`src/rtl/mc_control_fsm_pkg.sv`:
```
// Shared types and encodings for the multicycle MIPS control unit:
// state enum, opcode/funct constants, write-back mux encodings and control bundles.
package mc_ctrl_pkg;

    typedef enum logic [2:0] {
        ST_HALT   = 3'd0,
        ST_FETCH  = 3'd1,
        ST_DECODE = 3'd2,
        ST_EXEC   = 3'd3,
        ST_MEM    = 3'd4,
        ST_WB     = 3'd5,
        ST_MDWAIT = 3'd6
    } state_t;

    // Opcode field values; the 3-bit classes compare against opcode[5:3].
    localparam logic [5:0] OP_SPECIAL         = 6'b000000;
    localparam logic [5:0] OP_REGIMM          = 6'b000001;
    localparam logic [5:0] OP_JAL             = 6'b000011;
    localparam logic [5:0] OP_BLEZ            = 6'b000110;
    localparam logic [5:0] OP_BGTZ            = 6'b000111;
    localparam logic [2:0] OP_LOAD_CLASS      = 3'b100;
    localparam logic [2:0] OP_STORE_CLASS     = 3'b101;
    localparam logic [2:0] OP_ITYPE_ALU_CLASS = 3'b001;

    localparam logic [5:0] FN_JALR  = 6'b001001;
    localparam logic [5:0] FN_MFHI  = 6'b010000;
    localparam logic [5:0] FN_MTHI  = 6'b010001;
    localparam logic [5:0] FN_MFLO  = 6'b010010;
    localparam logic [5:0] FN_MTLO  = 6'b010011;
    localparam logic [5:0] FN_MULT  = 6'b011000;
    localparam logic [5:0] FN_MULTU = 6'b011001;
    localparam logic [5:0] FN_DIV   = 6'b011010;
    localparam logic [5:0] FN_DIVU  = 6'b011011;
    localparam logic [5:0] FN_ADDU  = 6'b100001;
    localparam logic [5:0] FN_SUBU  = 6'b100011;
    localparam logic [5:0] FN_AND   = 6'b100100;
    localparam logic [5:0] FN_OR    = 6'b100101;
    localparam logic [5:0] FN_XOR   = 6'b100110;
    localparam logic [5:0] FN_SLT   = 6'b101010;
    localparam logic [5:0] FN_SLTU  = 6'b101011;

    localparam logic [4:0] RT_BLTZAL = 5'b10000;
    localparam logic [4:0] RT_BGEZAL = 5'b10001;

    localparam logic [1:0] DST_RT = 2'd0;
    localparam logic [1:0] DST_RD = 2'd1;
    localparam logic [1:0] DST_RA = 2'd2;

    localparam logic [2:0] SEL_ALU  = 3'd0;
    localparam logic [2:0] SEL_MEM  = 3'd1;
    localparam logic [2:0] SEL_LINK = 3'd2;
    localparam logic [2:0] SEL_HI   = 3'd3;
    localparam logic [2:0] SEL_LO   = 3'd4;

    // is_jalr qualifies is_link: JALR writes rd instead of $31.
    typedef struct packed {
        logic is_load;
        logic is_store;
        logic is_link;
        logic is_jalr;
        logic is_muldiv;
        logic is_rtype_alu;
        logic is_itype_alu;
        logic is_mfhi;
        logic is_mflo;
        logic is_mthi;
        logic is_mtlo;
    } instr_class_t;

    typedef struct packed {
        logic       ir_en;
        logic       pc_en;
        logic       mem_read;
        logic       mem_write;
        logic       reg_read_en;
        logic       alu_reg_en;
        logic       reg_write_en;
        logic       hi_en;
        logic       lo_en;
        logic       muldiv_start;
        logic [1:0] reg_write_dst;
        logic [2:0] reg_write_data_sel;
    } ctrl_t;

endpackage

```
`src/rtl/mc_control_fsm_if.sv`:
```
// Control bundle between the instruction register/datapath (master) and the
// multicycle control FSM (slave).
interface mc_control_fsm_if;
    logic [31:0] instr;
    logic        waitrequest;
    logic        halt_req;
    logic [2:0]  state;
    logic        active;
    logic        ir_en;
    logic        pc_en;
    logic        mem_read;
    logic        mem_write;
    logic        reg_read_en;
    logic        alu_reg_en;
    logic        reg_write_en;
    logic        hi_en;
    logic        lo_en;
    logic        muldiv_start;
    logic        branch_sel;
    logic [1:0]  reg_write_dst;
    logic [2:0]  reg_write_data_sel;

    modport master (
        output instr, waitrequest, halt_req,
        input  state, active, ir_en, pc_en, mem_read, mem_write, reg_read_en,
               alu_reg_en, reg_write_en, hi_en, lo_en, muldiv_start, branch_sel,
               reg_write_dst, reg_write_data_sel
    );

    modport slave (
        input  instr, waitrequest, halt_req,
        output state, active, ir_en, pc_en, mem_read, mem_write, reg_read_en,
               alu_reg_en, reg_write_en, hi_en, lo_en, muldiv_start, branch_sel,
               reg_write_dst, reg_write_data_sel
    );
endinterface

```
`src/rtl/mc_control_fsm_instr_class.sv`:
```
// Combinational instruction classifier: decodes the instruction word into the
// class flags the control FSM sequences on, plus the branch-compare select.
module mc_instr_class
    import mc_ctrl_pkg::*;
(
    input  logic [31:0]  i_instr,
    output instr_class_t o_class,
    output logic         o_branch_sel
);
    logic [5:0] w_op;
    logic [5:0] w_fn;
    logic [4:0] w_rt;
    logic       w_unused;

    assign w_op     = i_instr[31:26];
    assign w_fn     = i_instr[5:0];
    assign w_rt     = i_instr[20:16];
    assign w_unused = ^{i_instr[25:21], i_instr[15:6]};

    // NOTE: every field gets a value before any branch so no latch can be inferred.
    always_comb begin
        o_class              = '0;
        o_class.is_load      = (w_op[5:3] == OP_LOAD_CLASS);
        o_class.is_store     = (w_op[5:3] == OP_STORE_CLASS);
        o_class.is_itype_alu = (w_op[5:3] == OP_ITYPE_ALU_CLASS);
        if (w_op == OP_SPECIAL) begin
            case (w_fn)
                FN_JALR: begin
                    o_class.is_link = 1'b1;
                    o_class.is_jalr = 1'b1;
                end
                FN_MULT, FN_MULTU, FN_DIV, FN_DIVU: o_class.is_muldiv = 1'b1;
                FN_ADDU, FN_SUBU, FN_AND, FN_OR, FN_XOR, FN_SLT, FN_SLTU:
                    o_class.is_rtype_alu = 1'b1;
                FN_MFHI: o_class.is_mfhi = 1'b1;
                FN_MFLO: o_class.is_mflo = 1'b1;
                FN_MTHI: o_class.is_mthi = 1'b1;
                FN_MTLO: o_class.is_mtlo = 1'b1;
                default: o_class.is_rtype_alu = (w_fn[5:3] == 3'b000);
            endcase
        end
        if ((w_op == OP_JAL) ||
            ((w_op == OP_REGIMM) && ((w_rt == RT_BLTZAL) || (w_rt == RT_BGEZAL))))
            o_class.is_link = 1'b1;
    end

    assign o_branch_sel = (w_op == OP_REGIMM) || (w_op == OP_BLEZ) || (w_op == OP_BGTZ);

endmodule

```
`src/rtl/mc_control_fsm.sv`:
```
// Multicycle MIPS control unit: owns the instruction-cycle state, sequences
// variable-length instructions, memory stalls, mul/div waits and halt.
module mc_control_fsm
    import mc_ctrl_pkg::*;
#(
    parameter int MULDIV_CYCLES = 4,
    parameter bit SKIP_MEM      = 1'b1
)(
    input logic             clk,
    input logic             reset,
    mc_control_fsm_if.slave bus
);
    localparam logic [4:0] MD_LOAD = 5'(MULDIV_CYCLES - 1);

    instr_class_t w_cls;
    logic         w_branch_sel;
    state_t       r_state;
    state_t       w_next_state;
    logic [4:0]   r_md_cnt;
    logic         w_md_load;
    logic         w_md_dec;
    ctrl_t        w_ctrl;
    logic         w_active;
    logic         w_mem_access;

    mc_instr_class u_instr_class (
        .i_instr      (bus.instr),
        .o_class      (w_cls),
        .o_branch_sel (w_branch_sel)
    );

    assign w_mem_access = w_cls.is_load | w_cls.is_store;

    // NOTE: state is updated with non-blocking assignments so every flop samples pre-edge values.
    always_ff @(posedge clk) begin
        if (reset) begin
            r_state  <= ST_FETCH;
            r_md_cnt <= '0;
        end else begin
            r_state <= w_next_state;
            if (w_md_load)
                r_md_cnt <= MD_LOAD;
            else if (w_md_dec)
                r_md_cnt <= r_md_cnt - 5'd1;
        end
    end

    always_comb begin
        w_next_state = r_state;
        w_ctrl       = '0;
        w_active     = 1'b1;
        w_md_load    = 1'b0;
        w_md_dec     = 1'b0;
        case (r_state)
            ST_HALT: w_active = 1'b0;
            ST_FETCH: begin
                if (bus.halt_req) begin
                    w_next_state = ST_HALT;
                end else begin
                    w_ctrl.mem_read = 1'b1;
                    if (!bus.waitrequest) begin
                        w_ctrl.ir_en = 1'b1;
                        w_next_state = ST_DECODE;
                    end
                end
            end
            ST_DECODE: begin
                w_ctrl.reg_read_en = 1'b1;
                w_next_state       = ST_EXEC;
            end
            ST_EXEC: begin
                w_ctrl.alu_reg_en = 1'b1;
                if (w_cls.is_muldiv) begin
                    w_ctrl.muldiv_start = 1'b1;
                    w_md_load           = 1'b1;
                    w_next_state        = ST_MDWAIT;
                end else if (w_mem_access || w_cls.is_link) begin
                    w_next_state = ST_MEM;
                end else begin
                    w_next_state = SKIP_MEM ? ST_WB : ST_MEM;
                end
            end
            ST_MDWAIT: begin
                if (r_md_cnt == '0)
                    w_next_state = ST_WB;
                else
                    w_md_dec = 1'b1;
            end
            ST_MEM: begin
                w_ctrl.mem_read  = w_cls.is_load;
                w_ctrl.mem_write = w_cls.is_store;
                if (w_cls.is_link) begin
                    w_ctrl.reg_write_en       = 1'b1;
                    w_ctrl.reg_write_data_sel = SEL_LINK;
                    w_ctrl.reg_write_dst      = w_cls.is_jalr ? DST_RD : DST_RA;
                end
                if (!(w_mem_access && bus.waitrequest))
                    w_next_state = ST_WB;
            end
            ST_WB: begin
                w_ctrl.pc_en = 1'b1;
                w_next_state = ST_FETCH;
                if (w_cls.is_load) begin
                    w_ctrl.reg_write_en       = 1'b1;
                    w_ctrl.reg_write_data_sel = SEL_MEM;
                    w_ctrl.reg_write_dst      = DST_RT;
                end else if (w_cls.is_rtype_alu || w_cls.is_mfhi || w_cls.is_mflo) begin
                    w_ctrl.reg_write_en       = 1'b1;
                    w_ctrl.reg_write_dst      = DST_RD;
                    w_ctrl.reg_write_data_sel = w_cls.is_mfhi ? SEL_HI :
                                                w_cls.is_mflo ? SEL_LO : SEL_ALU;
                end else if (w_cls.is_itype_alu) begin
                    w_ctrl.reg_write_en       = 1'b1;
                    w_ctrl.reg_write_data_sel = SEL_ALU;
                    w_ctrl.reg_write_dst      = DST_RT;
                end else begin
                    w_ctrl.hi_en = w_cls.is_muldiv | w_cls.is_mthi;
                    w_ctrl.lo_en = w_cls.is_muldiv | w_cls.is_mtlo;
                end
            end
            default: w_next_state = ST_FETCH;
        endcase
        // Reset silences the datapath even while the state register still holds its old value.
        if (reset) begin
            w_ctrl   = '0;
            w_active = 1'b1;
        end
    end

    assign bus.state              = r_state;
    assign bus.active             = w_active;
    assign bus.ir_en              = w_ctrl.ir_en;
    assign bus.pc_en              = w_ctrl.pc_en;
    assign bus.mem_read           = w_ctrl.mem_read;
    assign bus.mem_write          = w_ctrl.mem_write;
    assign bus.reg_read_en        = w_ctrl.reg_read_en;
    assign bus.alu_reg_en         = w_ctrl.alu_reg_en;
    assign bus.reg_write_en       = w_ctrl.reg_write_en;
    assign bus.hi_en              = w_ctrl.hi_en;
    assign bus.lo_en              = w_ctrl.lo_en;
    assign bus.muldiv_start       = w_ctrl.muldiv_start;
    assign bus.branch_sel         = w_branch_sel;
    assign bus.reg_write_dst      = w_ctrl.reg_write_dst;
    assign bus.reg_write_data_sel = w_ctrl.reg_write_data_sel;

endmodule

```
`src/flat_wrapper.sv`:
```
// flat-port wrapper written by rule: the top's interface ports become plain ports
module mc_control_fsm_flat import mc_ctrl_pkg::*;
#(
    parameter int MULDIV_CYCLES = 4,
    parameter bit SKIP_MEM      = 1'b1
)
  (clk, reset, bus_instr, bus_waitrequest, bus_halt_req, bus_state, bus_active, bus_ir_en, bus_pc_en, bus_mem_read, bus_mem_write, bus_reg_read_en, bus_alu_reg_en, bus_reg_write_en, bus_hi_en, bus_lo_en, bus_muldiv_start, bus_branch_sel, bus_reg_write_dst, bus_reg_write_data_sel);
  mc_control_fsm_if bus_i ();
  input logic clk;
  input logic reset;
  input wire logic [$bits(bus_i.instr)-1:0] bus_instr;
  input wire logic [$bits(bus_i.waitrequest)-1:0] bus_waitrequest;
  input wire logic [$bits(bus_i.halt_req)-1:0] bus_halt_req;
  output wire logic [$bits(bus_i.state)-1:0] bus_state;
  output wire logic [$bits(bus_i.active)-1:0] bus_active;
  output wire logic [$bits(bus_i.ir_en)-1:0] bus_ir_en;
  output wire logic [$bits(bus_i.pc_en)-1:0] bus_pc_en;
  output wire logic [$bits(bus_i.mem_read)-1:0] bus_mem_read;
  output wire logic [$bits(bus_i.mem_write)-1:0] bus_mem_write;
  output wire logic [$bits(bus_i.reg_read_en)-1:0] bus_reg_read_en;
  output wire logic [$bits(bus_i.alu_reg_en)-1:0] bus_alu_reg_en;
  output wire logic [$bits(bus_i.reg_write_en)-1:0] bus_reg_write_en;
  output wire logic [$bits(bus_i.hi_en)-1:0] bus_hi_en;
  output wire logic [$bits(bus_i.lo_en)-1:0] bus_lo_en;
  output wire logic [$bits(bus_i.muldiv_start)-1:0] bus_muldiv_start;
  output wire logic [$bits(bus_i.branch_sel)-1:0] bus_branch_sel;
  output wire logic [$bits(bus_i.reg_write_dst)-1:0] bus_reg_write_dst;
  output wire logic [$bits(bus_i.reg_write_data_sel)-1:0] bus_reg_write_data_sel;
  assign bus_i.instr = bus_instr;
  assign bus_i.waitrequest = bus_waitrequest;
  assign bus_i.halt_req = bus_halt_req;
  assign bus_state = bus_i.state;
  assign bus_active = bus_i.active;
  assign bus_ir_en = bus_i.ir_en;
  assign bus_pc_en = bus_i.pc_en;
  assign bus_mem_read = bus_i.mem_read;
  assign bus_mem_write = bus_i.mem_write;
  assign bus_reg_read_en = bus_i.reg_read_en;
  assign bus_alu_reg_en = bus_i.alu_reg_en;
  assign bus_reg_write_en = bus_i.reg_write_en;
  assign bus_hi_en = bus_i.hi_en;
  assign bus_lo_en = bus_i.lo_en;
  assign bus_muldiv_start = bus_i.muldiv_start;
  assign bus_branch_sel = bus_i.branch_sel;
  assign bus_reg_write_dst = bus_i.reg_write_dst;
  assign bus_reg_write_data_sel = bus_i.reg_write_data_sel;
  mc_control_fsm #(.MULDIV_CYCLES(MULDIV_CYCLES), .SKIP_MEM(SKIP_MEM)) u_core (.clk(clk), .reset(reset), .bus(bus_i));
endmodule
```
`config.mk`:
```
export PLATFORM = ihp-sg13g2
export DESIGN_NAME = mc_control_fsm_flat
export DESIGN_NICKNAME = d
export VERILOG_FILES = /design/src/rtl/mc_control_fsm_pkg.sv /design/src/rtl/mc_control_fsm_if.sv /design/src/rtl/mc_control_fsm_instr_class.sv /design/src/rtl/mc_control_fsm.sv /design/src/flat_wrapper.sv
export SDC_FILE = /design/constraint.sdc
export NUM_CORES = 1
export LEC_CHECK = 0
export CORE_AREA = 20 20 83 86
export DETAILED_ROUTE_END_ITERATION = 16
export DIE_AREA = 0 0 103 106
export DONT_BUFFER_PORTS = 1
export PLACE_DENSITY = 0.63
export SETUP_SLACK_MARGIN = 0.1
export SYNTH_ARGS = -nofsm -noshare
export SYNTH_HDL_FRONTEND = slang
export SYNTH_SLANG_ARGS = --single-unit
```
`constraint.sdc`:
```
create_clock -name clk -period 1.1 [get_ports clk]
set_input_delay 0.055 -clock clk [delete_from_list [all_inputs] [get_ports clk]]
set_output_delay 0.055 -clock clk [all_outputs]
set_load 0.005 [all_outputs]
```
# --- After elaboration in Yosys (flattened, before gate mapping) ---
# Index checks and enable logic that the tools add are counted.
totals:
  in_bits: 36
  word_cells: 112
  reg_bits: 8
  out_inout_bits: 20
op_classes:
  bitwise: 4
  n_eq_ne: 34
  muxes: 51
  addsub: 1
  n_reduce_logical: 19
ops:
  columns: ["cell", "n"]
  rows:
  - ["$eq 6x5->1 const B", 8]
  - ["$eq 6x6->1 const B", 7]
  - ["$mux 1", 25]
  - ["$mux 2", 9]
  - ["$mux 3", 6]
  - ["$pmux 3 s6", 1]
  - ["$eq 3x3->1 const B", 5]
  - ["$mux 15", 1]
  - ["$eq 6x3->1 const B", 2]
  - ["$mux 4", 3]
  - ["$eq 5x5->1 const B", 2]
  - ["$mux 5", 2]
  - ["$pmux 5 s2", 1]
  - ["$reduce_or 9->1", 1]
  - ["$logic_or 1x1->1", 7]
  - ["$reduce_or 7->1", 1]
  - ["$eq 3x1->1 const B", 2]
  - ["$eq 3x2->1 const B", 2]
  - ["$eq 6x1->1 const B", 1]
  - ["$eq 6x2->1 const B", 1]
  - ["$eq 6x4->1 const B", 1]
  - ["$logic_not 3->1", 2]
  - ["$logic_not 6->1", 1]
  - ["$pmux 1 s2", 3]
  - ["other kinds (12)", 15]

# --- Longest topological paths before layout ---
# Gate-level depths: netlist of run 1.
depth:
  word_depth: 10
  ltp_mapped: 6
  mapped_depth_nobuf: 5

# --- Cells and area by module ---
# From an unflattened synthesis of run 1, not the netlist that was laid out.
unflattened:
  hier_cells: 130
  hier_area_um2: 1558.5
by_module_without_submodules:
  columns: ["mod", "cells_per_inst", "instances", "area_each_um2", "seq_area_each_um2"]
  rows:
  - ["mc_control_fsm", 93, 1, 1215.6, 391.9]
  - ["mc_instr_class", 37, 1, 342.9, 0.0]

# --- Worst setup path before layout of run 1 ---
# No wires, ideal clock.
synth_timing:
  path_kind: "flip-flop to flip-flop"
  startpoint: "register u_core.r_state[2] (netlist: u_core.bus.state[2])"
  endpoint: "register u_core.r_md_cnt[3]"
  stages_incl_launch_ff: 7
  synth_period_minus_slack_ps: 990
  setup_ps: 118
  slack_ps: 110
  arrival_time_ps: 872
  t_required_ps: 982
  n_path_buf: 1
  cell_sequence: "dfrbpq_1 -> buf_8 -> nand3b_1 -> or2_1 -> nor3_2 -> mux2_1 -> nor2b_1"
synth_between:
  elab_chain_cells: 3
  word_cells_on_any_way: 5
  cone_classes: "eq/ne (2); mux (2); reduce/logical (1)"
synth_lines:
  columns: ["element", "line_no", "source"]
  rows:
  - ["from (decl)", "mc_control_fsm.sv:17", "state_t r_state;"]
  - ["from (signal assigned)", "mc_control_fsm.sv:40", "r_state <= w_next_state;"]
  - ["$eq 3x2->1", "mc_control_fsm.sv:54", "case (r_state)"]
  - ["$mux 1", "mc_control_fsm.sv:54", null]
  - ["$reduce_or 2->1 (no source line)", null, null]
  - ["to (signal assigned)", "mc_control_fsm.sv:44", "r_md_cnt <= r_md_cnt - 5'd1;"]
  - ["to (decl)", "mc_control_fsm.sv:19", "logic [4:0] r_md_cnt;"]
# Several ways; a longest one is shown, not always the timed one.
# A chain may end at the register's enable or synchronous reset.

# --- Final worst setup path of run 1 ---
layout_timing:
  startpoint: "register u_core.r_state[1] (netlist: u_core.bus.state[1])"
  endpoint: "output bus_reg_write_data_sel[1]"
layout_between:
  elab_chain_cells: 3
  word_cells_on_any_way: 4
  cone_classes: "eq/ne (2); mux (2)"
layout_lines:
  columns: ["element", "line_no", "source"]
  rows:
  - ["$eq 3x3->1", "mc_control_fsm.sv:54", null]
  - ["$pmux 5 s2 *", "mc_control_fsm.sv:54", null]
  - ["$mux 15 *", "mc_control_fsm.sv:124", "if (reset) begin"]
  - ["to (decl)", "flat_wrapper.sv:28", "output wire logic [$bits(bus_i.reg_write_data_sel)-1:0] bus_reg_write_data_sel;"]
# Mark *: on every way between the ends. The rest lies on a longest branch, timed or not.

==> summary.md, run 1 <==
| Metric | Value |
|---|---|
| Status | completed |
| Port bufs | 0 |
| Initial antenna violation count | 0 |
| Final Hold Fails | 0 |
| Yosys cell types | 32 |
| Worst hold path class | in -> reg |
| CTS Buf Count | 3 |
| Chip height | 106 um |
| Number of diodes | 0 |
| Clk_skew | 0.001753 ns |
| Reg area | 397.4 um2 |
| Clk buf depth | 2 |
| Mapped Area | 1600 um2 |
| RSZ-0062 raised after global routing | yes |
| XOR/XNOR Fraction of Synth Area | 0.009071 |
| Largest area contributor in the netlist | dfrbpq_1 |
| Top-area cell type share of the netlist area | 0.2449 |
| Top FF cell, synth | dfrbpq_1 |
| Most frequent cell after synthesis | nor2_1 |
| CTS Sinks | 8 |
| DR WL/cell | 25.69 um |
| Largest net degree at the start of global routing | 10 |
| Max-fanout violation count | 0 |
| Pwr Density | 379.0 nW/um2 |
| Sequential area share after synthesis | 0.2449 |
| Inst Count DP | 143 |
| Worst Hold End | u_core.bus.state[0] |
| Critical Path AT | 0.98 ns |
| # IOs | 56 |
| Hold path startpoint | reset |
| Rows | 16 |
| Layout cell share with drive strength beyond 1 | 0.2156 |
| Vias per inst | 6.198 |
| R2R Path Start | u_core.bus.state[2] |
| Footprint of the multi-input gates | 1154 um2 |
| Period utilisation layout | 0.9453 |
| Worst VDD drop | 1684 uV |
| Worst r2r dst | u_core.bus.state[2] |
| Cells after synthesis | 133 |
| Non-Filler Instances | 167 |
| Compound-Gate Fraction of Synth Area | 0.1530 |
| Initial DRC Count | 64 |
| Antenna-violating nets left | 0 |
| # fillers | 238 |
| MaxCap Viol Count | 0 |
| Global Route Usage Sum | 0.05279 |
| Nets | 205 |
| CTS Root Cell | buf_2 |
| DR DRC count | 0 |
| Clock period minus worst slack | 1.040 ns |
| Critical Path End Type | output pin |
| Hold depth | 2 |
| Die X | 103 um |
| WS Path Type | reg -> out |
| CP startpoint kind | flip-flop |
| Commonest cells in the netlist | nor2_1 (17), a21oi_1 (14), nor3_1 (11) |
| CP required | 1.04 ns |
| DP Worst Slack | 0.07714 ns |
| RD Place Congestion | 0.5483 |
| Clk Latency, worst-skew pair | 0.16 ns |
| Reg2Reg Depth | 10 |
| Total number of vias | 1035 |
| Pleak | 0.1203 uW |
| First-pass GRT wire length | 6192 um |
| Total Wirelength | 4290 um |
| DR pass1 iterations | 4 |
| Die ar. | 10920 um2 |
| Final TNS setup | 0 ns |
| Yosys reg bits | 8 |
| Max-slew headroom | 0.9130 |
| H-tree depth | 1 |
| Wire length on Metal3 | 1566 um |
| Dpl hpwl | 3239 um |
| Final setup violating endpoints | 0 |
| Routed wl Metal4 | 173 um |
| Crit Path Max Fanout | 7 |
| Register-to-register path setup slack | 0.06 ns |
| Top post-synthesis cells by area | dfrbpq_1 (24%), a21oi_1 (7.9%), nor2_1 (7.7%) |
| Slew Limit Fails | 0 |
| Util after Layout | 0.5139 |
| Final setup margin | 0.06017 ns |
| Largest family of logic cells by synthesized area | simple AND/OR/NAND/NOR gates |
| Metal2 Wirelength | 2551 um |
| Core ar. | 3774 um2 |
| Simple-gate share of the synthesized area | 0.5091 |
| Max Fclk | 961.7 MHz |
| Post-synthesis mux area share | 0.01134 |
| Area Growth Syn to Fin | 21.20% |
| TritonCTS clock tree | done |
| Tap Cells | 0 |
| Clock slew at reported path FFs | 0.05 ns |
| Syn_area_per_cell | 12.03 um2 |
| Pin slew with the least headroom to its limit | 0.2182 ns |
| Synth warnings | 1 |
| Starting Density | 0.4240 |
| Number of global-route vias before repair | 918 |
| Remaining Overflow, GRT | 0 |
[report_power, final]
part	switching, uW	internal, uW	total [uW]
clock network	72.0	54.1	126
registers	21.4	416	437
logic	88.8	82.7	172
[final cells by class]
type | instances | share of cell area
multi-input combinational | 111 | 0.5950
tie | 8 | 0.02993
timing repair buffer | 27 | 0.1282
clock buffer | 3 | 0.01403
sequential | 8 | 0.2049
inverter | 10 | 0.02806
[logic make-up (layout without fill, tap and decap cells)]
family | after synthesis | in the layout
buf+inv | 13 | 40
simple gates | 83 | 83
xor+xnor | 1 | 1
mux | 1 | 1
flops | 8 | 8
other cells | 1 | 8
compound gates | 26 | 26
[cell usage in the layout (no fill, tap or decap), types with 2 or more instances in the layout]
master and count:
a21oi_1 12, a21oi_2 2, a22oi_1 2, and2_1 5
and3_1 2, buf_1 18, buf_2 9, buf_8 2
dfrbpq_1 5, dfrbpq_2 3, inv_1 10, nand2_1 9
nand2b_1 7, nand3_1 6, nand3b_1 2, nand4_1 2
nor2_1 14, nor2_2 4, nor2b_2 4, nor3_1 9
nor3_2 3, nor4_1 2, nor4_2 5, o21ai_1 9
or2_1 2, tiehi 8
[sequential cells by signal, indices dropped and copies added, names as in the netlist]
signal            count
u_core.r_md_cnt       5
u_core.bus.state      3
[worst max-delay path, stage by stage (launching register included)]
cell and delay [ns]:
dfrbpq_2 0.24, buf_8 0.09, nor4_2 0.15, buf_1 0.11, nand2_2 0.07, o21ai_1 0.16
[routing by layer]
metal	vias to the layer above	share of wire	global-route usage
Metal2	476	0.59	0.1632
Metal3	28	0.37	0.06320
Metal4	0	0.040	0.0004598
Metal5	-	0	0
Metal1	531	-	-
[how the worst max path moves through the flow]
stage	startpoint	to	slack, ns	depth (start not counted)
6_report	u_core.bus.state[1]	bus_reg_write_data_sel[1]	0.06	5
5_1_grt	u_core.bus.state[2]	u_core.bus.state[2]	-0.003	10
3_3_place_gp	u_core.bus.state[1]	u_core.r_md_cnt[3]	0.09	5
3_5_place_dp	u_core.bus.state[2]	u_core.r_md_cnt[3]	0.08	5
2_1_floorplan	u_core.bus.state[2]	u_core.r_md_cnt[3]	0.11	6
4_1_cts	u_core.bus.state[1]	bus_reg_write_data_sel[1]	0.07	5
[metrics by stage]
stage / total power [uW] / instance area, um2 / hold WS [ns]
floorplan: 550.5 / 1651 / 0.1342
global placement: 572.1 / 1642 / 0.1151
detailed placement: 575.4 / 1642 / 0.1141
CTS: 722.2 / 1840 / 0.03768
global route: 763.4 / 1940 / 0.03363
finish: 735.2 / 1940 / 0.03896
[timing repair]
action / 4_1_cts / 5_1_grt
hold endpoints to repair: 4 / 0
setup buffers: 15 / 5
resized for setup: 8 / 14
setup endpoints to repair: 16 / 20
hold buffers: 1 / 0
pin swaps: 4 / 5
(Power assumes the default switching activity.)
==> run 2: changes to the inputs <==
--- a/config.mk
+++ b/config.mk
@@ -10,6 +10,7 @@
 export DIE_AREA = 0 0 103 106
 export DONT_BUFFER_PORTS = 1
 export PLACE_DENSITY = 0.63
+export RECOVER_POWER = 100
 export SETUP_SLACK_MARGIN = 0.1
 export SYNTH_ARGS = -nofsm -noshare
 export SYNTH_HDL_FRONTEND = slang
==> summary.md, run 2 (same netlist as run 1, synthesis figures left out) <==
| Metric | Value |
|---|---|
| Tap Cells | 0 (unchanged) |
| Register-to-register path setup slack | 0.06 ns (about the same) |
| Nets | 205 (unchanged) |
| Footprint of the multi-input gates | 1154 um2 (unchanged) |
| Worst path max stage delay | 0.24 ns (about the same) |
| Worst r2r dst | u_core.bus.state[2] (unchanged) |
| Starting Density | 0.4240 (unchanged) |
| Final Hold Fails | 0 (unchanged) |
| CTS Sinks | 8 (unchanged) |
| Design area | 1940 um2 (unchanged) |
| Initial antenna violation count | 0 (unchanged) |
| Hold depth | 2 (unchanged) |
| Reg2Reg Depth | 10 (unchanged) |
| Hold path startpoint | reset (unchanged) |
| Clk_skew | 0.001753 ns (unchanged) |
| Clock slew at reported path FFs | 0.05 ns (about the same) |
| First-pass GRT wire length | 6192 um (unchanged) |
| Final setup violating endpoints | 0 (unchanged) |
| Total Wirelength | 4290 um (unchanged) |
| Port bufs | 0 (unchanged) |
| Switching share of total power | 0.2479 (about the same) |
| Slowest CP cell | dfrbpq_2 (unchanged) |
| Initial DRC Count | 64 (unchanged) |
| DR pass1 iterations | 4 (unchanged) |
| Status | completed (unchanged) |
| GR Layer Usage Metal4 | 0.0004598 (unchanged) |
| Worst hold path class | in -> reg (unchanged) |
| Crit-path cells | buf_8, nor4_2, buf_1, nand2_2, o21ai_1 (unchanged) |
| Placement-stage cell area | 1642 um2 (unchanged) |
| Clk Latency, worst-skew pair | 0.16 ns (about the same) |
| Area Growth Syn to Fin | 21.20% (unchanged) |
| Global Route Usage Sum | 0.05279 (unchanged) |
| Max-slew headroom | 0.9130 (unchanged) |
| Crit Path Max Fanout | 7 (unchanged) |
| TritonCTS clock tree | done (unchanged) |
| DP Worst Slack | 0.07714 ns (unchanged) |
| Slew Limit Fails | 0 (unchanged) |
| Most frequent cells in the layout | buf_1 (18), nor2_1 (14), a21oi_1 (12) (unchanged) |
| Max Fclk | 961.7 MHz (about the same) |
| Number of diodes | 0 (unchanged) |
| Largest net degree at the start of global routing | 10 (unchanged) |
| RD Place Congestion | 0.5483 (unchanged) |
| Wire length on Metal3 | 1566 um (unchanged) |
| Most common cell after layout, fill and taps aside | buf_1 (unchanged) |
| Worst VDD drop | 1684 uV (about the same) |
| WS Path Type | reg -> out (unchanged) |
| Metal2 Wirelength | 2550 um (was 2551 um) |
| Final setup margin | 0.06016 ns (was 0.06017 ns) |
| Critical Path End Type | output pin (unchanged) |
| Max-fanout violation count | 0 (unchanged) |
| # IOs | 56 (unchanged) |
| CTS Buf Count | 3 (unchanged) |
| Dpl hpwl | 3239 um (unchanged) |
| Vias per inst | 6.198 (unchanged) |
| Pin slew with the least headroom to its limit | 0.2182 ns (unchanged) |
| Critical Path AT | 0.98 ns (about the same) |
| CP startpoint kind | flip-flop (unchanged) |
| Period utilisation layout | 0.9453 (about the same) |
| # fillers | 238 (unchanged) |
| R2R Path Start | u_core.bus.state[2] (unchanged) |
| Worst Hold End | u_core.bus.state[0] (unchanged) |
| Layout cell share with drive strength beyond 1 | 0.2156 (unchanged) |
| Reg area | 397.4 um2 (unchanged) |
| Combinational Power Share | 0.233 (about the same) |
| GR Util Metal3 | 0.06320 (unchanged) |
| DR WL/cell | 25.69 um (unchanged) |
| CTS Root Cell | buf_2 (unchanged) |
| Pwr Density | 379.0 nW/um2 (about the same) |
| Reg power frac | 0.595 (about the same) |
| DR DRC count | 0 (unchanged) |
| Total number of vias | 1035 (unchanged) |
| RSZ-0062 raised after global routing | yes (unchanged) |
| Number of global-route vias before repair | 918 (unchanged) |
| Die X | 103 um (unchanged) |
| Crit path launch | u_core.bus.state[1] (unchanged) |
| CP required | 1.04 ns (about the same) |
| Internal power | 552.9 uW (unchanged) |
| Biggest register | u_core.r_md_cnt (unchanged) |
| Chip height | 106 um (unchanged) |
| H-tree depth | 1 (unchanged) |
| Core ar. | 3774 um2 (unchanged) |
| Switching power total | 182.2 uW (about the same) |
| Metal2 Resource Use GR | 0.1632 (unchanged) |
| Max reg flops | 5 (unchanged) |
| Gr busiest metal | Metal2 (unchanged) |
| Post-route total power | 735.2 uW (about the same) |
| Pleak | 0.1203 uW (unchanged) |
| Die ar. | 10920 um2 (unchanged) |
| Clock period minus worst slack | 1.040 ns (about the same) |
| Rows | 16 (unchanged) |
| Remaining Overflow, GRT | 0 (unchanged) |
| Routed wl Metal4 | 173 um (unchanged) |
| Clock group share of total power | 0.172 (about the same) |
| Antenna-violating nets left | 0 (unchanged) |
| MaxCap Viol Count | 0 (unchanged) |
| Clk buf depth | 2 (unchanged) |
run 2: cell counts in the layout (fill, tap and decap cells not counted):
No cell type changed its count.
run 2: layer usage:
| metal | part of all wire | vias up |
|---|---|---|
| Metal1 | - | 531 |
| Metal2 | 0.59 | 476 |
| Metal3 | 0.37 | 28 |
| Metal4 | 0.040 | 0 |
| Metal5 | 0 | - |
run 2: worst max path at each step:
stage | endpoint
finish | bus_reg_write_data_sel[1]
global placement | u_core.r_md_cnt[3]
floorplan | u_core.r_md_cnt[3]
CTS | bus_reg_write_data_sel[1]
detailed placement | u_core.r_md_cnt[3]
global route | u_core.bus.state[2]
run 2: worst max-delay path: cells and delay by family, from the launching register on:
kind	cells	cell delay, ns
and+or+nand+nor	2	0.22
AOI/OAI and AO/OA	1	0.16
buffers and inverters	2	0.20
DFF	1	0.24
run 2: power groups by stage:
stage / logic, uW / clock network [uW] / registers (uW)
2_1_floorplan: 119 / 0 / 431
3_3_place_gp: 134 / 0 / 438
3_5_place_dp: 137 / 0 / 438
4_1_cts: 160 / 124 / 438
5_1_grt: 187 / 137 / 440
6_report: 172 / 126 / 437
run 2: repair_timing:
item	4_1_cts	5_1_grt
endpoints found under the hold margin	4	0
cloned	0	0
setup endpoints to repair	16	20
hold buffers	1	0
pin swaps	4	5
gates resized for setup	8	14
setup buffers	15	5
run 2: final cells by class:
type / count / area share
Clock buffer: 3 / 0.01403
Timing Repair Buffer: 27 / 0.1282
Tie cell: 8 / 0.02993
Inverter: 10 / 0.02806
Multi-Input combinational cell: 111 / 0.5950
Sequential cell: 8 / 0.2049
run 2: per-stage QoR:
step | cells | hold WS, ns | util | TNS, ns
detailed placement | 143 | 0.1141 | 0.4351 | 0
CTS | 162 | 0.03768 | 0.4875 | 0
finish | 167 | 0.03896 | 0.5139 | 0
floorplan | 140 | 0.1342 | - | 0
global route | 167 | 0.03363 | 0.5139 | -0.004582
global placement | 143 | 0.1151 | 0.4351 | 0
==> run 3: changes to the inputs <==
==> constraint.sdc (replaced) <==
create_clock -name clk -period 1.2 [get_ports clk]
set_input_delay 0.06 -clock clk [delete_from_list [all_inputs] [get_ports clk]]
set_output_delay 0.06 -clock clk [all_outputs]
set_load 0.005 [all_outputs]
==> summary.md, run 3 (same netlist as run 1, synthesis figures left out) <==
| Metric | Value |
|---|---|
| Hold WS | 0.04843 ns (was 0.03896 ns) |
| Global Route Usage Sum | 0.05009 (was 0.05279) |
| Reg area | 395.5 um2 (was 397.4 um2) |
| Vias per inst | 6.445 (was 6.198) |
| Final TNS setup | 0 ns (unchanged) |
| Layout cell share with drive strength beyond 1 | 0.09677 (was 0.2156) |
| Reg2Reg Depth | 5 (was 10) |
| Worst path max stage delay | 0.24 ns (about the same) |
| Wire length on Metal3 | 1506 um (was 1566 um) |
| Slew Limit Fails | 0 (unchanged) |
| Worst r2r dst | u_core.r_md_cnt[3] (was u_core.bus.state[2]) |
| Rows | 16 (unchanged) |
| Crit-path cells | nand3b_1, or2_1, nor3_1, mux2_1, nor2b_1 (was buf_8, nor4_2, buf_1, nand2_2, o21ai_1) |
| Pleak | 0.1261 uW (was 0.1203 uW) |
| Hold path startpoint | reset (unchanged) |
| Total Wirelength | 3890 um (was 4290 um) |
| CTS Sinks | 8 (unchanged) |
| Clk_skew | 0.001387 ns (was 0.001753 ns) |
| Core ar. | 3774 um2 (unchanged) |
| Port bufs | 0 (unchanged) |
| Remaining Overflow, GRT | 0 (unchanged) |
| Clk Latency, worst-skew pair | 0.15 ns (was 0.16 ns) |
| Area Growth Syn to Fin | 8.503% (was 21.20%) |
| Total number of vias | 999 (was 1035) |
| CP startpoint kind | flip-flop (unchanged) |
| DR WL/cell | 25.10 um (was 25.69 um) |
| RD Place Congestion | 0.5494 (was 0.5483) |
| Metal2 Wirelength | 2253 um (was 2550 um) |
| Number of diodes | 0 (unchanged) |
| # IOs | 56 (unchanged) |
| Hold depth | 2 (unchanged) |
| Register-to-register path setup slack | 0.11 ns (was 0.06 ns) |
| Number of global-route vias before repair | 927 (was 918) |
| Initial DRC Count | 43 (was 64) |
| DR DRC count | 0 (unchanged) |
| Util after Layout | 0.4601 (was 0.5139) |
| Max-slew headroom | 0.8984 (was 0.9130) |
| Status | completed (unchanged) |
| CP bufs+invs | 0 (was 2) |
| Max reg flops | 5 (unchanged) |
| Nets | 193 (was 205) |
| Period utilisation layout | 0.9095 |
| CP delay by family, top | simple AND/OR/NAND/NOR gates (was flip-flops) |
| DR pass1 iterations | 4 (unchanged) |
| Footprint of the multi-input gates | 1074 um2 (was 1154 um2) |
| MaxCap Viol Count | 0 (unchanged) |
| DP Worst Slack | 0.1139 ns (was 0.07714 ns) |
| Tap Cells | 0 (unchanged) |
| TritonCTS clock tree | done (unchanged) |
| Die ar. | 10920 um2 (unchanged) |
| Final Hold Fails | 0 (unchanged) |
| Antenna-violating nets left | 0 (unchanged) |
| Worst hold path class | in -> reg (unchanged) |
| Slowest CP cell | dfrbpq_2 (unchanged) |
| Final setup violating endpoints | 0 (unchanged) |
| Starting Density | 0.4240 (unchanged) |
| # fillers | 264 (was 238) |
| Post-route total power | 646.6 uW (was 735.2 uW) |
| Most frequent cells in the layout | nor2_1 (17), a21oi_1 (14), nor3_1 (12), buf_1 (12) (was buf_1 (18), nor2_1 (14), a21oi_1 (12)) |
| Clk buf depth | 2 (unchanged) |
| CTS Buf Count | 3 (unchanged) |
| CTS Root Cell | buf_2 (unchanged) |
| Crit Path Max Fanout | 8 (was 7) |
| Critical Path AT | 1.14 ns (was 0.98 ns) |
| Pin slew with the least headroom to its limit | 0.2548 ns (was 0.2182 ns) |
| Max-fanout violation count | 0 (unchanged) |
| Most common cell after layout, fill and taps aside | nor2_1 (was buf_1) |
| Clock slew at reported path FFs | 0.05 ns (about the same) |
| Largest net degree at the start of global routing | 10 (unchanged) |
| Critical Path End Type | flip-flop (was output pin) |
| WS Path Type | reg -> reg (was reg -> out) |
| Worst VDD drop | 1354 uV (was 1684 uV) |
| Chip height | 106 um (unchanged) |
| CP required | 1.24 ns (was 1.04 ns) |
| Die X | 103 um (unchanged) |
| Max Fclk | 916.2 MHz |
| Pwr Density | 372.4 nW/um2 (was 379.0 nW/um2) |
| Initial antenna violation count | 0 (unchanged) |
| R2R Path Start | u_core.bus.state[2] (unchanged) |
| RSZ-0062 raised after global routing | yes (unchanged) |
| Routed wl Metal4 | 130 um (was 173 um) |
| Dpl hpwl | 3169 um (was 3239 um) |
| Final setup margin | 0.1086 ns (was 0.06016 ns) |
| Biggest register | u_core.r_md_cnt (unchanged) |
| Clock period minus worst slack | 1.091 ns |
| Worst Hold End | u_core.r_md_cnt[2] (was u_core.bus.state[0]) |
| First-pass GRT wire length | 5932 um (was 6192 um) |
| H-tree depth | 1 (unchanged) |
run 3: changes by cell type in the layout (fill, tap and decap cells not counted), moves of 3 or more:
cell	delta
nor2b_2	-3
buf_1	-6
nor2_1	+3
buf_2	-5
nor2_2	-3
nor2b_1	+3
nor3_2	-3
nor3_1	+3
run 3: report_power, final:
part,switching [uW],internal [uW]
clock,56.2,49.4
combinational,81.2,63.3
sequential,15.5,381
run 3: area by class of cell:
type                       count  share of cell area
clock buffer                   3             0.01567
inverter                      10             0.03135
multi-input combinational    111              0.6186
sequential                     8              0.2278
tie                            8             0.03344
timing repair buffer          15             0.07315
run 3: timing repair:
item,CTS,global route
cloned,0,0
hold buffers,1,0
resized for setup,3,4
setup buffers,3,3
hold endpoints to repair,4,0
pin swaps,2,1
setup endpoints to repair,10,7
run 3: worst max path at each step:
stage,start,to,slack (ns),cells past startpoint
after detailed placement,u_core.bus.state[2],u_core.r_md_cnt[3],0.11,5
after floorplan,u_core.bus.state[2],u_core.r_md_cnt[3],0.21,6
final,u_core.bus.state[2],u_core.r_md_cnt[3],0.11,5
after global routing,u_core.bus.state[1],bus_reg_write_en,0.05,6
after CTS,u_core.bus.state[2],bus_reg_write_en,0.10,5
after global placement,u_core.bus.state[2],u_core.r_md_cnt[3],0.12,5
run 3: per-layer routing:
layer   global-route usage  part of all wire
Metal5                   0                 0
Metal3             0.06616              0.39
Metal2              0.1462              0.58
Metal4           0.0004598             0.033
run 3: per-stage QoR:
stage | cells | instance area (um2)
6_report | 155 | 1736
5_1_grt | 155 | 1736
4_1_cts | 152 | 1731
3_5_place_dp | 145 | 1655
3_3_place_gp | 145 | 1655
2_1_floorplan | 140 | 1651
